$ cat config.mk
export PLATFORM = asap7
export DESIGN_NAME = uart_prog_ctrl
export DESIGN_NICKNAME = d
export VERILOG_FILES = /design/src/rtl/uart_prog_pkg.sv /design/src/rtl/uart_prog_ctrl_timeout.sv /design/src/rtl/uart_prog_ctrl.sv
export SDC_FILE = /design/constraint.sdc
export NUM_CORES = 1
export LEC_CHECK = 0
export BUFFER_PORTS_ARGS = -buffer_cell BUFx2_ASAP7_75t_R
export CAP_MARGIN = 20
export CORE_MARGIN = 1.2
export CORE_UTILIZATION = 38
export CORNER = WC
export DETAILED_ROUTE_END_ITERATION = 10
export PLACE_DENSITY_LB_ADDON = 0.05
export SYNTH_ARGS = -nofsm -noshare
export SYNTH_HDL_FRONTEND = slang
export SYNTH_SLANG_ARGS = --single-unit
export TNS_END_PERCENT = 20
$ cat constraint.sdc
# times in ps, capacitances in fF
create_clock -name clk -period 920 [get_ports clk]
set_input_delay 92 -clock clk [delete_from_list [all_inputs] [get_ports clk]]
set_output_delay 92 -clock clk [all_outputs]
set_load 5 [all_outputs]
$ cat src/rtl/uart_prog_pkg.sv
// Shared types and constants for the serial program loader.
// State encoding, protocol words and the inter-word timeout helper.
package uart_prog_pkg;

    typedef enum logic [2:0] {
        IDLE,
        GET_ADDR,
        GET_LEN,
        GET_DATA,
        WRITE,
        SEND_RESP,
        RST_PULSE
    } state_e;

    localparam logic [31:0] CMD_PROG = 32'h50524F47;
    localparam logic [31:0] CMD_RST  = 32'h52535430;
    localparam logic [31:0] NAK      = 32'hFFFFFFFF;
    localparam logic [31:0] TMO      = 32'hFFFFFFFE;

    // Clock cycles allowed between words; clamped to 1 so an
    // un-overridden CLK_RATE still elaborates.
    function automatic int TIMEOUT_CLKS(input int clk_rate,
                                        input int iw_timeout_ms);
        int t;
        t = clk_rate * iw_timeout_ms * 1000;
        return (t > 0) ? t : 1;
    endfunction

endpackage

$ cat src/rtl/uart_prog_ctrl_timeout.sv
// Inter-word timeout counter: cleared on kick, counts while run_i,
// saturates at LIMIT. Ports: kick_i, run_i in; expired_o out.
module prog_timeout_ctr #(
    parameter int LIMIT = 1
) (
    input  logic clk,
    input  logic rst,
    input  logic kick_i,
    input  logic run_i,
    output logic expired_o
);

    localparam int W = $clog2(LIMIT + 1);
    localparam logic [W-1:0] LIM = W'(LIMIT);

    logic [W-1:0] cnt_q, cnt_d;

    always_comb begin
        cnt_d = cnt_q;
        if (kick_i)
            cnt_d = '0;
        else if (run_i && cnt_q != LIM)
            cnt_d = cnt_q + W'(1);
    end

    always_ff @(posedge clk) begin
        if (rst) cnt_q <= '0;
        else     cnt_q <= cnt_d;
    end

    // A word arriving in the expiry cycle wins over the timeout.
    assign expired_o = run_i && !kick_i && (cnt_q == LIM);

endmodule

$ cat src/rtl/uart_prog_ctrl.sv
// Serial bootloader command sequencer: parses PROG/RST word commands,
// writes payload to memory via req/ack, replies with one status word.
// Ports: rx_ready/rx_word in; mem_* write port; tx_* response;
// mcu_hold/mcu_rst MCU control; error sticky overrun flag.
module uart_prog_ctrl
    import uart_prog_pkg::*;
#(
    parameter int CLK_RATE   = -1,
    parameter int IW_TIMEOUT = 200,
    parameter int MAX_WORDS  = 16384,
    parameter int RST_CYCLES = 16
) (
    input  logic        clk,
    input  logic        rst,
    input  logic        rx_ready,
    input  logic [31:0] rx_word,
    output logic [31:0] mem_addr,
    output logic [31:0] mem_din,
    output logic        mem_we,
    input  logic        mem_ack,
    output logic        tx_start,
    output logic [31:0] tx_word,
    input  logic        tx_busy,
    output logic        mcu_hold,
    output logic        mcu_rst,
    output logic        error
);

    localparam int TMO_CLKS = TIMEOUT_CLKS(CLK_RATE, IW_TIMEOUT);

    state_e      state_q, state_d;
    logic [31:0] base_q, base_d;
    logic [31:0] len_q, len_d;
    logic [31:0] idx_q, idx_d;
    logic [31:0] sum_q, sum_d;
    logic [31:0] addr_q, addr_d;
    logic [31:0] din_q, din_d;
    logic [31:0] txw_q, txw_d;
    logic [31:0] rcnt_q, rcnt_d;
    logic        we_q, we_d;
    logic        txs_q, txs_d;
    logic        hold_q, hold_d;
    logic        mrst_q, mrst_d;
    logic        err_q, err_d;

    logic        tmo_run, tmo_kick, tmo_exp;

    // Timer runs only while waiting for a word; it pauses in WRITE
    // and is held clear everywhere else.
    assign tmo_run  = (state_q == GET_ADDR) || (state_q == GET_LEN) ||
                      (state_q == GET_DATA);
    assign tmo_kick = rx_ready || !(tmo_run || state_q == WRITE);

    prog_timeout_ctr #(.LIMIT(TMO_CLKS)) u_tmo (
        .clk       (clk),
        .rst       (rst),
        .kick_i    (tmo_kick),
        .run_i     (tmo_run),
        .expired_o (tmo_exp)
    );

    always_comb begin
        state_d = state_q;
        base_d  = base_q;
        len_d   = len_q;
        idx_d   = idx_q;
        sum_d   = sum_q;
        addr_d  = addr_q;
        din_d   = din_q;
        txw_d   = txw_q;
        rcnt_d  = rcnt_q;
        we_d    = we_q;
        txs_d   = 1'b0;
        hold_d  = hold_q;
        mrst_d  = mrst_q;
        err_d   = err_q;
        unique case (state_q)
            IDLE: begin
                if (rx_ready) begin
                    if (rx_word == CMD_PROG) begin
                        state_d = GET_ADDR;
                        hold_d  = 1'b1;
                        sum_d   = '0;
                        idx_d   = '0;
                        err_d   = 1'b0;
                    end else if (rx_word == CMD_RST) begin
                        state_d = RST_PULSE;
                        mrst_d  = 1'b1;
                        rcnt_d  = '0;
                        err_d   = 1'b0;
                    end else begin
                        state_d = SEND_RESP;
                        txw_d   = NAK;
                    end
                end
            end
            GET_ADDR: begin
                if (rx_ready) begin
                    base_d  = {rx_word[31:2], 2'b00};
                    state_d = GET_LEN;
                end else if (tmo_exp) begin
                    state_d = SEND_RESP;
                    txw_d   = TMO;
                end
            end
            GET_LEN: begin
                if (rx_ready) begin
                    len_d = rx_word;
                    idx_d = '0;
                    if (rx_word == '0) begin
                        state_d = SEND_RESP;
                        txw_d   = sum_q;
                    end else if (rx_word > 32'(MAX_WORDS)) begin
                        state_d = SEND_RESP;
                        txw_d   = NAK;
                    end else begin
                        state_d = GET_DATA;
                    end
                end else if (tmo_exp) begin
                    state_d = SEND_RESP;
                    txw_d   = TMO;
                end
            end
            GET_DATA: begin
                if (rx_ready) begin
                    addr_d  = base_q + (idx_q << 2);
                    din_d   = rx_word;
                    sum_d   = sum_q + rx_word;
                    we_d    = 1'b1;
                    state_d = WRITE;
                end else if (tmo_exp) begin
                    state_d = SEND_RESP;
                    txw_d   = TMO;
                end
            end
            WRITE: begin
                // Overrun: the word is dropped, host sees bad checksum.
                if (rx_ready)
                    err_d = 1'b1;
                if (mem_ack) begin
                    we_d  = 1'b0;
                    idx_d = idx_q + 32'd1;
                    if (idx_q + 32'd1 == len_q) begin
                        state_d = SEND_RESP;
                        txw_d   = sum_q;
                    end else begin
                        state_d = GET_DATA;
                    end
                end
            end
            SEND_RESP: begin
                if (!tx_busy) begin
                    txs_d   = 1'b1;
                    hold_d  = 1'b0;
                    state_d = IDLE;
                end
            end
            RST_PULSE: begin
                rcnt_d = rcnt_q + 32'd1;
                if (rcnt_q == 32'(RST_CYCLES - 1)) begin
                    mrst_d  = 1'b0;
                    state_d = SEND_RESP;
                    txw_d   = CMD_RST;
                end
            end
            default: state_d = IDLE;
        endcase
    end

    always_ff @(posedge clk) begin
        if (rst) begin
            state_q <= IDLE;
            base_q  <= '0;
            len_q   <= '0;
            idx_q   <= '0;
            sum_q   <= '0;
            addr_q  <= '0;
            din_q   <= '0;
            txw_q   <= '0;
            rcnt_q  <= '0;
            we_q    <= 1'b0;
            txs_q   <= 1'b0;
            hold_q  <= 1'b0;
            mrst_q  <= 1'b0;
            err_q   <= 1'b0;
        end else begin
            state_q <= state_d;
            base_q  <= base_d;
            len_q   <= len_d;
            idx_q   <= idx_d;
            sum_q   <= sum_d;
            addr_q  <= addr_d;
            din_q   <= din_d;
            txw_q   <= txw_d;
            rcnt_q  <= rcnt_d;
            we_q    <= we_d;
            txs_q   <= txs_d;
            hold_q  <= hold_d;
            mrst_q  <= mrst_d;
            err_q   <= err_d;
        end
    end

    assign mem_addr = addr_q;
    assign mem_din  = din_q;
    assign mem_we   = we_q;
    assign tx_start = txs_q;
    assign tx_word  = txw_q;
    assign mcu_hold = hold_q;
    assign mcu_rst  = mrst_q;
    assign error    = err_q;

endmodule

Yosys cells after proc, flatten, opt, wreduce, memory -nomap -nowiden
Cells that the tools add are included.
{"block": "totals", "regBits": 263, "input_bits": 37, "out_inout_bits": 101, "wordCells": 135}
{"block": "op_classes", "addsub": 5, "n_lt_le_gt_ge": 1, "eq_ne": 25, "mux": 54, "bitwise": 2, "reduce_logical": 33}
{"operator": "32-bit two-way mux", "count": 19}
{"operator": "32-bit case mux with 5 select lines", "count": 1}
{"operator": "32-bit case mux with 2 select lines", "count": 2}
{"operator": "32-bit case mux with 3 select lines", "count": 1}
{"operator": "32-bit by 1-bit adder with 32-bit output, second input constant", "count": 2}
{"operator": "32-bit adder", "count": 2}
{"operator": "32-bit by 31-bit equality test with 1-bit output, second input constant", "count": 2}
{"operator": "3-bit two-way mux", "count": 12}
{"operator": "32-bit equality test", "count": 1}
{"operator": "32-bit by 4-bit equality test with 1-bit output, second input constant", "count": 1}
{"operator": "32-bit by 15-bit greater-than comparator with 1-bit output, second input constant", "count": 1}
{"operator": "32-bit logical NOT", "count": 1}
{"operator": "2-bit inequality test, second input constant", "count": 12}
{"operator": "3-bit case mux with 7 select lines", "count": 1}
{"operator": "4-bit AND reduction", "count": 5}
{"operator": "1-bit two-way mux", "count": 13}
{"operator": "5-bit AND reduction", "count": 2}
{"operator": "2-bit nonzero test", "count": 5}
{"operator": "3-bit equality test, second input constant", "count": 3}
{"operator": "9-bit AND reduction", "count": 1}
{"operator": "1-bit case mux with 2 select lines", "count": 4}
{"operator": "3-bit by 2-bit equality test with 1-bit output, second input constant", "count": 2}
{"operator": "2-bit AND reduction", "count": 3}
{"operator": "2-bit OR reduction", "count": 3}
{"operator": "14 further kinds", "count": 21}

Logic depth before layout (Yosys ltp)
Gate-level depths: netlist of run 1.
{"block": "logic_depth", "depth_word": 12, "mapped_depth": 18, "ltp_nobuf": 13}

Cells and area by module
From an unflattened synthesis of run 1, not the netlist that was laid out.
{"block": "hier_totals", "cells_unflattened": 2207, "area_unflattened_um2": 265.269}
{"module": "uart_prog_ctrl", "instances": 1, "cells_each": 2200, "area_each_um2": 264.481, "seq_area_each_um2": 75.816}
{"module": "prog_timeout_ctr", "instances": 1, "cells_each": 7, "area_each_um2": 0.787, "seq_area_each_um2": 0.292}

Worst setup path after synthesis of run 1
OpenSTA, ideal clock, no wires.
{"block": "synth_path", "path_type": "register to register", "from": "register idx_q[3]", "to": "register txw_q[12] (netlist: tx_word[12])", "setup_ps": 27.3, "arrival_ps": 836.3, "required_ps": 892.7, "path_slack_ps": 56.4, "path_stages_with_launch": 18, "n_path_buf": 7, "synth_period_minus_slack_ps": 863.6, "path_cell_list": "DFFHQNx1 -> BUFx6f -> OR5x1 -> BUFx3 -> OR5x1 -> BUFx6f -> BUFx12f -> OR3x1 -> NOR2x1 -> XNOR2x2 -> OR5x1 -> NOR2x1 -> AND5x1 -> OA21x2 -> BUFx12f -> BUFx2 -> OA211x2 -> BUFx3"}
{"block": "synth_between", "elab_chain_cells": 4}
{"element": "start: declaration", "line_no": "uart_prog_ctrl.sv:34", "text": "logic [31:0] idx_q, idx_d;"}
{"element": "start signal: assignment", "line_no": "uart_prog_ctrl.sv:190", "text": "idx_q <= idx_d;"}
{"element": "32-bit by 1-bit adder with 32-bit output", "line_no": "uart_prog_ctrl.sv:143", "text": "if (idx_q + 32'd1 == len_q) begin"}
{"element": "32-bit equality test", "line_no": "uart_prog_ctrl.sv:143"}
{"element": "2-bit by 1-bit inequality test with 1-bit output (no line)"}
{"element": "9-bit AND reduction (no line)"}
{"element": "end signal: assignment", "line_no": "uart_prog_ctrl.sv:194", "text": "txw_q <= txw_d;"}
{"element": "end: declaration", "line_no": "uart_prog_ctrl.sv:38", "text": "logic [31:0] txw_q, txw_d;"}
Every way passes these cells.
A chain may end at the register's enable or synchronous reset.

Final worst setup path of run 1
{"block": "layout_path", "from": "register idx_q[3]", "to": "register txw_q[0] (netlist: tx_word[0])"}
The elaborated chain is that of the path after synthesis.

==> results of run 1 <==
cell type report:
cell class / instances / area (µm²) / area share
multi-input cells: 1366 / 148 / 0.567
flip-flops and latches: 261 / 76.1 / 0.291
repair buffers: 181 / 13.6 / 0.0521
inverters: 207 / 9.10 / 0.0348
well taps: 238 / 6.94 / 0.0265
clock buffers: 28 / 6.66 / 0.0255
clock inverters: 4 / 0.627 / 0.00240
tie cells: 2 / 0.0875 / 0.000334
layer usage:
layer	vias to the layer above	global-route usage
M7	-	0
M6	0	0
M5	0	0.0128
M4	96	0.0175
M3	713	0.179
M2	10300	0.240
M1	6903	-
per-stage QoR:
stage               instances  instance area (µm²)
global placement         2255                  254
floorplan                2143                  258
detailed placement       2255                  254
global route             2287                  262
finish                   2287                  262
CTS                      2287                  262
logic make-up (layout without fill, tap and decap cells):
family                     Yosys count  count (layout)  share of synthesized area
other                                1               2                   0.000170
xor gates and xnor gates           153             153                     0.0955
AOI/OAI and AO/OA                  521             521                      0.228
buffers and inverters              514             420                      0.128
and+or+nand+nor                    636             636                      0.224
adders and majority gates           56              56                     0.0291
DFF                                261             261                      0.296
registers in the layout, summed over array words and instances (netlist names):
signal,cells
sum_q,32
idx_q,32
error,1
state_q,3
mem_addr,30
len_q,32
mcu_rst,1
base_q,30
u_tmo.cnt_q,1
mem_we,1
mcu_hold,1
mem_din,32
tx_word,32
tx_start,1
rcnt_q,32
cell usage after synthesis (57+ instances only):
master,n
OR3x1,105
OR2x2,66
NAND2x1,210
XNOR2x2,97
BUFx2,270
DFFHQNx1,261
OA21x2,97
INVx1,207
AO21x1,99
OA211x2,199
NOR2x1,57
AND3x1,62
where the power goes:
group	total (mW)	switching, mW	internal, mW
Sequential	0.363	0.0286	0.334
Clock	0.222	0.103	0.119
Combinational	0.411	0.221	0.187
Total	0.996	0.353	0.640
worst paths after layout:
check	end	slack [ps]	depth (start not counted)
worst max-delay path	tx_word[0]$_SDFFE_PP0P_	29	12
worst min-delay path	rcnt_q[28]$_SDFFE_PP0P_	20	2
worst max register to register	tx_word[0]$_SDFFE_PP0P_	29	12
worst min register to register	mem_addr[27]$_SDFFE_PP0P_	99	2
critical path: cells and delay by family (launching register included):
kind	cells	cell delay (ps)
compound gates	2	102
buf+inv	1	82
flops	1	81
xor+xnor	2	87
simple gates	7	517
==> results.sh, run 1 <==
export IMPL_status="completed"
export IMPL_finalSetupViolations=0
export IMPL_ant_nets=0
export IMPL_final_common_cell="DFFHQNx1"
export IMPL_tightest_slew_ps=262
export IMPL_skew_ps=12.0
export IMPL_rows=95
export IMPL_grt_first_pass_wirelength_um=9410
export IMPL_grtUsageTotal=0.0924
export IMPL_layout_common_cells="DFFHQNx1 (261), NAND2x1 (210), INVx1 (206), OA211x2 (199), BUFx2 (177)"
export IMPL_nets=2077
export IMPL_power_density_nw_per_um2=3810
export IMPL_io_pins=138
export IMPL_initial_utilization=0.387
export IMPL_grt_pass1_vias=15900
export IMPL_rsz0062_at_grt="false"
export IMPL_chipWidth_um=28.4
export IMPL_wire_per_inst_um=2.82
export IMPL_wl_um=6450
export IMPL_globalplace_congestion=0.565
export IMPL_cts_tree="built"
export IMPL_drive_gt1_frac=0.413
export IMPL_final_period_utilization=0.969
export IMPL_drt_m2_wl_um=2970
export IMPL_relSlewSlack=0.183
export IMPL_drt_initial_drc_count=459
export IMPL_holdWs_ps=20.0
export IMPL_cp_arrival_ps=1004
export IMPL_hold_viol=0
export IMPL_m4_wirelength_um=412
export IMPL_dr_pass1_iters=4
export IMPL_hold_path_startpoint="rst"
export IMPL_setup_slack_ps=28.7
export IMPL_avgSynthCellArea_um2=0.120
export IMPL_end_kind="register"
export IMPL_worstPathCellList="OR5x1, OR5x1, OR2x2, OR4x1, XNOR2x2, XNOR2x1, AND5x1, AND5x1, OA21x2, BUFx2, NAND2x1, OA211x2"
export IMPL_core_area_um2=666
export IMPL_fin_util=0.393
export IMPL_synth_ff_type="DFFHQNx1"
export IMPL_fin_crit_ps=891
export IMPL_synth_cells=2142
export IMPL_vias=18000
export IMPL_drv_cap=0
export IMPL_fillers=3386
export IMPL_syn_area_um2=258
export IMPL_cp_slowest_stage_delay_ps=136
export IMPL_cts_buffer_depth=3
export IMPL_irDropWorstVdd_uv=1330
export IMPL_crit_fanout=19
export IMPL_route_m3_wl_um=2950
export IMPL_viasPerCell=7.87
export IMPL_dp_worst_setup_slack_ps=41.6
export IMPL_ys_async_sr_fraction=0
export IMPL_drc=0
export IMPL_hp_class="primary input to register"
export IMPL_finalPower_mw=0.996
export IMPL_yosys_top_cells_area="DFFHQNx1 (30%), OA211x2 (9.0%), BUFx2 (7.6%)"
export IMPL_cts_hold_buf=0
export IMPL_cts_resized=0
export IMPL_yosys_warnings=1
export IMPL_synth_top_area_share=0.296
export IMPL_grt_max_degree=65
export IMPL_cts_htree_levels=1
export IMPL_synth_area_leader_cell="DFFHQNx1"
export IMPL_routed_top_layer="M5"
export IMPL_cpMaxStageDelayCell="OR5x1"
export IMPL_insertion_delay_ps=127
export IMPL_worstSetupPathType="register to register"
export IMPL_cts_root_buf="BUFx8"
export IMPL_ys_ff_latch=261
export IMPL_worstReg2RegStart="idx_q[3]$_SDFFE_PP0P_"
export IMPL_cts_setup_buffers=0
export IMPL_clkTransAtPathRegs_ps=22
export IMPL_die_area_um2=808
export IMPL_critPathLaunchType="register"
export IMPL_die_h_um=28.4
export IMPL_port_buffers=135
export IMPL_crit_start="idx_q[3]$_SDFFE_PP0P_"
export IMPL_power_leakage_nw=3530
export IMPL_numClockSinks=261
export IMPL_tns_ps=0
export IMPL_finalMaxSlewViolations=0
export IMPL_synth_cell_types=42
export IMPL_worstPathRequired_ps=1033
export IMPL_max_freq_mhz=1120
export IMPL_numCtsBuffers=19
export IMPL_grt_overflow=0
export IMPL_hpwl_um=4550
export IMPL_seq_area_frac_synth=0.296
export IMPL_diodes=0
export IMPL_syn_to_final_growth_pct=1.56
(Power assumes the default switching activity.)
==> run 2, diff against run 1 <==
--- a/config.mk
+++ b/config.mk
@@ -10,6 +10,7 @@
 export CORE_MARGIN = 1.2
 export CORE_UTILIZATION = 38
 export CORNER = WC
+export CTS_BUF_LIST = BUFx4_ASAP7_75t_R BUFx8_ASAP7_75t_R BUFx16f_ASAP7_75t_R
 export DETAILED_ROUTE_END_ITERATION = 10
 export PLACE_DENSITY_LB_ADDON = 0.05
 export SYNTH_ARGS = -nofsm -noshare
==> run 2 against run 1 <==
  * Final area hardly changed
  * Sequential power about the same
  * Worst hold slack worse by 0.46 ps
  * Critical path depth unchanged
  * Total power fell by 0.13%
  * Wire length shrank 0.19%
  * Critical endpoint unchanged
  * Combinational power barely moved
  * Largest power group unchanged
  * Clock power hardly changed
  * Die area unchanged
  * Largest cell class unchanged
  * Flip-flop and latch count stayed put
==> results.sh, run 2 (synthesized netlist as in run 1, its figures left out) <==
export IMPL_initial_utilization=0.387
export IMPL_drc=0
export IMPL_fin_area_um2=262
export IMPL_power_leakage_nw=3530
export IMPL_route_m3_wl_um=2950
export IMPL_hp_class="primary input to register"
export IMPL_holdWs_ps=19.6
export IMPL_place_area_um2=254
export IMPL_seq_power_share=0.365
export IMPL_setup_slack_ps=28.4
export IMPL_power_density_nw_per_um2=3800
export IMPL_max_freq_mhz=1120
export IMPL_m4_wirelength_um=412
export IMPL_cts_buffer_depth=3
export IMPL_rsz0062_at_grt="false"
export IMPL_p_switching_mw=0.352
export IMPL_grt_pass1_vias=15900
export IMPL_fin_crit_ps=892
export IMPL_core_area_um2=666
export IMPL_dr_pass1_iters=4
export IMPL_crit_fanout=19
export IMPL_grt_first_pass_wirelength_um=9410
export IMPL_relSlewSlack=0.198
export IMPL_clkTransAtPathRegs_ps=22
export IMPL_cts_setup_buffers=0
export IMPL_finalSetupViolations=0
export IMPL_power_frac_clock=0.222
export IMPL_layout_common_cells="DFFHQNx1 (261), NAND2x1 (210), INVx1 (206), OA211x2 (199), BUFx2 (172)"
export IMPL_irDropWorstVdd_uv=1330
export IMPL_cp_arrival_ps=1004
export IMPL_wl_um=6440
export IMPL_port_buffers=135
export IMPL_chipWidth_um=28.4
export IMPL_worstSetupPathType="register to register"
export IMPL_tightest_slew_ps=257
export IMPL_drive_gt1_frac=0.413
export IMPL_power_frac_comb=0.413
export IMPL_final_period_utilization=0.969
export IMPL_final_common_cell="DFFHQNx1"
export IMPL_status="completed"
export IMPL_wire_per_inst_um=2.82
export IMPL_die_area_um2=808
export IMPL_worstPathRequired_ps=1033
export IMPL_dp_worst_setup_slack_ps=41.6
export IMPL_io_pins=138
export IMPL_numCtsBuffers=19
export IMPL_hold_viol=0
export IMPL_drt_initial_drc_count=423
export IMPL_grt_max_degree=65
export IMPL_numClockSinks=261
export IMPL_globalplace_congestion=0.565
export IMPL_grt_overflow=0
export IMPL_viasPerCell=7.85
export IMPL_vias=18000
export IMPL_p_int_mw=0.639
export IMPL_nets=2077
export IMPL_cts_resized=0
export IMPL_cts_tree="built"
export IMPL_finalPower_mw=0.995
export IMPL_cts_root_buf="BUFx8"
export IMPL_tns_ps=0
export IMPL_diodes=0
export IMPL_cts_htree_levels=1
export IMPL_critPathLaunchType="register"
export IMPL_die_h_um=28.4
export IMPL_ant_nets=0
export IMPL_swShare=0.354
export IMPL_hpwl_um=4550
export IMPL_rows=95
export IMPL_end_kind="register"
export IMPL_skew_ps=12.5
export IMPL_grtUsageTotal=0.0925
export IMPL_insertion_delay_ps=127
export IMPL_syn_to_final_growth_pct=1.55
export IMPL_finalMaxSlewViolations=0
export IMPL_cts_hold_buf=0
export IMPL_drv_cap=0
export IMPL_drt_m2_wl_um=2970
-- run 2: cell count changes in the layout (fill, tap and decap cells not counted) --
cell	delta
INVx2	+2
BUFx4f	-2
BUFx10	-2
BUFx8	+2
BUFx2	-5
BUFx4	+5
-- run 2: worst max-delay path, cell delays in order (launching register included) --
cell and delay, ps:
DFFHQNx1 81, OR5x1 85, OR5x1 136, OR2x2 63
OR4x1 70, XNOR2x2 54, XNOR2x1 33, AND5x1 68
AND5x1 68, OA21x2 47, BUFx2 82, NAND2x1 26
OA211x2 56
-- run 2: final timing paths --
| kind | from | end | slack (ps) | cells past startpoint |
|---|---|---|---|---|
| max | idx_q[3]$_SDFFE_PP0P_ | tx_word[0]$_SDFFE_PP0P_ | 28 | 12 |
| min | rst | rcnt_q[28]$_SDFFE_PP0P_ | 20 | 2 |
| min reg2reg | mem_addr[27]$_SDFFE_PP0P_ | mem_addr[27]$_SDFFE_PP0P_ | 99 | 2 |
| max reg2reg | idx_q[3]$_SDFFE_PP0P_ | tx_word[0]$_SDFFE_PP0P_ | 28 | 12 |
-- run 2: per-stage QoR --
stage	utilization	cells
detailed placement	0.382	2255
CTS	0.393	2287
global placement	0.382	2255
global route	0.393	2287
finish	0.393	2287
floorplan	-	2143
-- run 2: final cells by class --
class / count / area, µm²
fillers: 3381 / 405
multi-input cells: 1366 / 148
flip-flops and latches: 261 / 76.1
repair buffers: 181 / 13.6
inverters: 207 / 9.10
well taps: 238 / 6.94
clock buffers: 26 / 6.52
clock inverters: 6 / 0.744
tie cells: 2 / 0.0875
-- run 2: power by group through the flow --
stage	Clock, mW	Combinational (mW)	Sequential, mW
after floorplan	0	0.413	0.367
after global placement	0	0.410	0.373
after detailed placement	0	0.410	0.373
after CTS	0.225	0.412	0.364
after global routing	0.234	0.431	0.366
final	0.221	0.411	0.363
-- run 2: metal layers --
| metal | part of all wire | track usage |
|---|---|---|
| M2 | 0.46 | 0.240 |
| M4 | 0.064 | 0.0175 |
| M7 | 0 | 0 |
| M6 | 0 | 0 |
| M3 | 0.46 | 0.180 |
| M5 | 0.017 | 0.0121 |
==> run 3, diff against run 2 <==
==> constraint.sdc (replaced) <==
# times in ps, capacitances in fF
create_clock -name clk -period 730 [get_ports clk]
set_input_delay 73 -clock clk [delete_from_list [all_inputs] [get_ports clk]]
set_output_delay 73 -clock clk [all_outputs]
set_load 5 [all_outputs]
==> run 3 against run 2 <==
  * The flow now finishes with violations (negative setup slack)
  * Register-to-register slack got worse by 100 ps
  * Total power increased by 29%
  * Utilization increased by 1.4 points
  * Flip-flop and latch count unchanged
  * Critical path type unchanged
==> results.sh, run 3 (synthesized netlist as in run 1, its figures left out) <==
export IMPL_status="finished with violations"
export IMPL_violations="negative setup slack"
export IMPL_hold_end="base_q[2]$_SDFFE_PP0P_"
export IMPL_die_area_um2=808
export IMPL_port_buffers=135
export IMPL_dp_worst_setup_slack_ps=-63.9
export IMPL_grt_overflow=0
export IMPL_die_h_um=28.4
export IMPL_hold_viol=0
export IMPL_initial_utilization=0.387
export IMPL_crit_start="idx_q[1]$_SDFFE_PP0P_"
export IMPL_route_m3_wl_um=3000
export IMPL_grtUsageTotal=0.0954
export IMPL_final_common_cell="BUFx2"
export IMPL_power_frac_comb=0.431
export IMPL_rrSetupSlack_ps=-73
export IMPL_tightest_slew_ps=241
export IMPL_chipWidth_um=28.4
export IMPL_numCtsBuffers=18
export IMPL_viasPerCell=7.69
export IMPL_p_switching_mw=0.455
export IMPL_ant_nets=0
export IMPL_nets=2190
export IMPL_skew_ps=12.2
export IMPL_rows=95
export IMPL_fillers=3434
export IMPL_seq_area_um2=76.1
export IMPL_cts_hold_buf=0
export IMPL_grt_first_pass_wirelength_um=9720
export IMPL_relSlewSlack=0.246
export IMPL_diodes=0
export IMPL_drc=0
export IMPL_drive_gt1_frac=0.445
export IMPL_numClockSinks=261
export IMPL_cts_tree="built"
export IMPL_drt_m2_wl_um=3050
export IMPL_cts_htree_levels=1
export IMPL_finalMaxSlewViolations=0
export IMPL_worstPathRequired_ps=848
export IMPL_hp_class="primary input to register"
export IMPL_swShare=0.355
export IMPL_rsz0062_at_grt="true"
export IMPL_insertion_delay_ps=127
export IMPL_wire_per_inst_um=2.76
export IMPL_multi_input_area_um2=148
export IMPL_grt_pass1_vias=16400
export IMPL_layout_common_cells="BUFx2 (264), DFFHQNx1 (261), NAND2x1 (209), INVx1 (205), OA211x2 (199)"
export IMPL_irDropWorstVdd_uv=1710
export IMPL_setup_slack_ps=-73.5
export IMPL_dr_pass1_iters=6
export IMPL_cts_buffer_depth=3
export IMPL_power_leakage_nw=3730
export IMPL_r2r_end="tx_word[15]$_SDFFE_PP0P_"
export IMPL_fin_crit_ps=803
export IMPL_core_area_um2=666
export IMPL_syn_to_final_growth_pct=5.12
export IMPL_worstReg2RegStart="idx_q[1]$_SDFFE_PP0P_"
export IMPL_io_pins=138
export IMPL_drt_initial_drc_count=372
export IMPL_wl_um=6620
export IMPL_clkTransAtPathRegs_ps=22
export IMPL_seq_power_share=0.355
export IMPL_hold_path_startpoint="rx_word[2]"
export IMPL_holdPathStages=2
export IMPL_finalSetupViolations=35
export IMPL_final_period_utilization=1.10
export IMPL_m4_wirelength_um=436
export IMPL_grt_max_degree=68
export IMPL_cp_arrival_ps=921
export IMPL_cts_root_buf="BUFx8"
export IMPL_drv_cap=0
export IMPL_vias=18500
export IMPL_power_density_nw_per_um2=4740
export IMPL_crit_fanout=12
export IMPL_hpwl_um=4880
export IMPL_worstSetupPathType="register to register"
export IMPL_p_int_mw=0.824
export IMPL_critPathLaunchType="register"
export IMPL_globalplace_congestion=0.580
export IMPL_max_freq_mhz=1240
export IMPL_power_frac_clock=0.214
export IMPL_end_kind="register"
export IMPL_holdWs_ps=10.1
export IMPL_finalPower_mw=1.28
export IMPL_r2r_cells=14
## run 3: cell count changes in the layout (fill, tap and decap cells not counted), moves of 2 or more
cell and delta:
BUFx12f +2, INVx3 +3, BUFx3 +12, BUFx2 +92, BUFx4f +3, BUFx5 -3
BUFx4 -3, BUFx6f +7
## run 3: worst max path at each step
stage,to,cells past startpoint
finish,tx_word[15]$_SDFFE_PP0P_,14
CTS,tx_word[29]$_SDFFE_PP0P_,13
floorplan,tx_word[8]$_SDFFE_PP0P_,17
detailed placement,tx_word[25]$_SDFFE_PP0P_,13
global placement,tx_word[25]$_SDFFE_PP0P_,13
global route,tx_word[30]$_SDFFE_PP0P_,14
## run 3: per-stage QoR
stage	TNS, ps	instance area, µm²	cells	util
6_report	-2302	271	2400	0.406
5_1_grt	-2901	271	2400	0.406
4_1_cts	-2093	269	2391	0.404
3_5_place_dp	-1958	262	2360	0.394
3_3_place_gp	-1908	262	2360	0.394
2_1_floorplan	-4007	258	2143	-
## run 3: repair_timing
action / 4_1_cts / 5_1_grt
setup buffers: 0 / 6
resized for setup: 3 / 12
pin swaps: 2 / 3
gates cloned: 0 / 3
setup endpoints to repair: 38 / 41
## run 3: power groups by stage
stage                     Combinational, mW  Clock (mW)  Sequential, mW
after floorplan                       0.521           0           0.462
after detailed placement              0.532           0           0.467
final                                 0.553       0.275           0.455
after global placement                0.532           0           0.467
after global routing                  0.579       0.290           0.458
after CTS                             0.536       0.280           0.455
## run 3: worst max-delay path: stages (launching register included)
cell	delay (ps)
DFFHQNx1	82
OR5x1	84
OR5x1	74
BUFx6f	37
OR4x1	60
XNOR2x2	44
XNOR2x2	44
AND5x1	58
AND4x1	49
AND5x1	66
OA21x2	49
BUFx6f	38
BUFx12f	33
NAND2x1	15
OA211x2	53
## run 3: area by class of cell
type	count	area share
clock inverter	9	0.00253
clock buffer	22	0.0231
multi-input combinational	1366	0.549
inverter	207	0.0337
tap	238	0.0256
sequential	261	0.281
timing repair buffer	295	0.0850
tie	2	0.000323
## run 3: routing by layer
metal | vias to the layer above | share of wire | global-route usage
M1 | 7128 | - | -
M2 | 10400 | 0.46 | 0.248
M3 | 772 | 0.45 | 0.183
M4 | 118 | 0.066 | 0.0203
M5 | 2 | 0.021 | 0.0135
M6 | 0 | 0.00015 | 0
M7 | - | 0 | 0
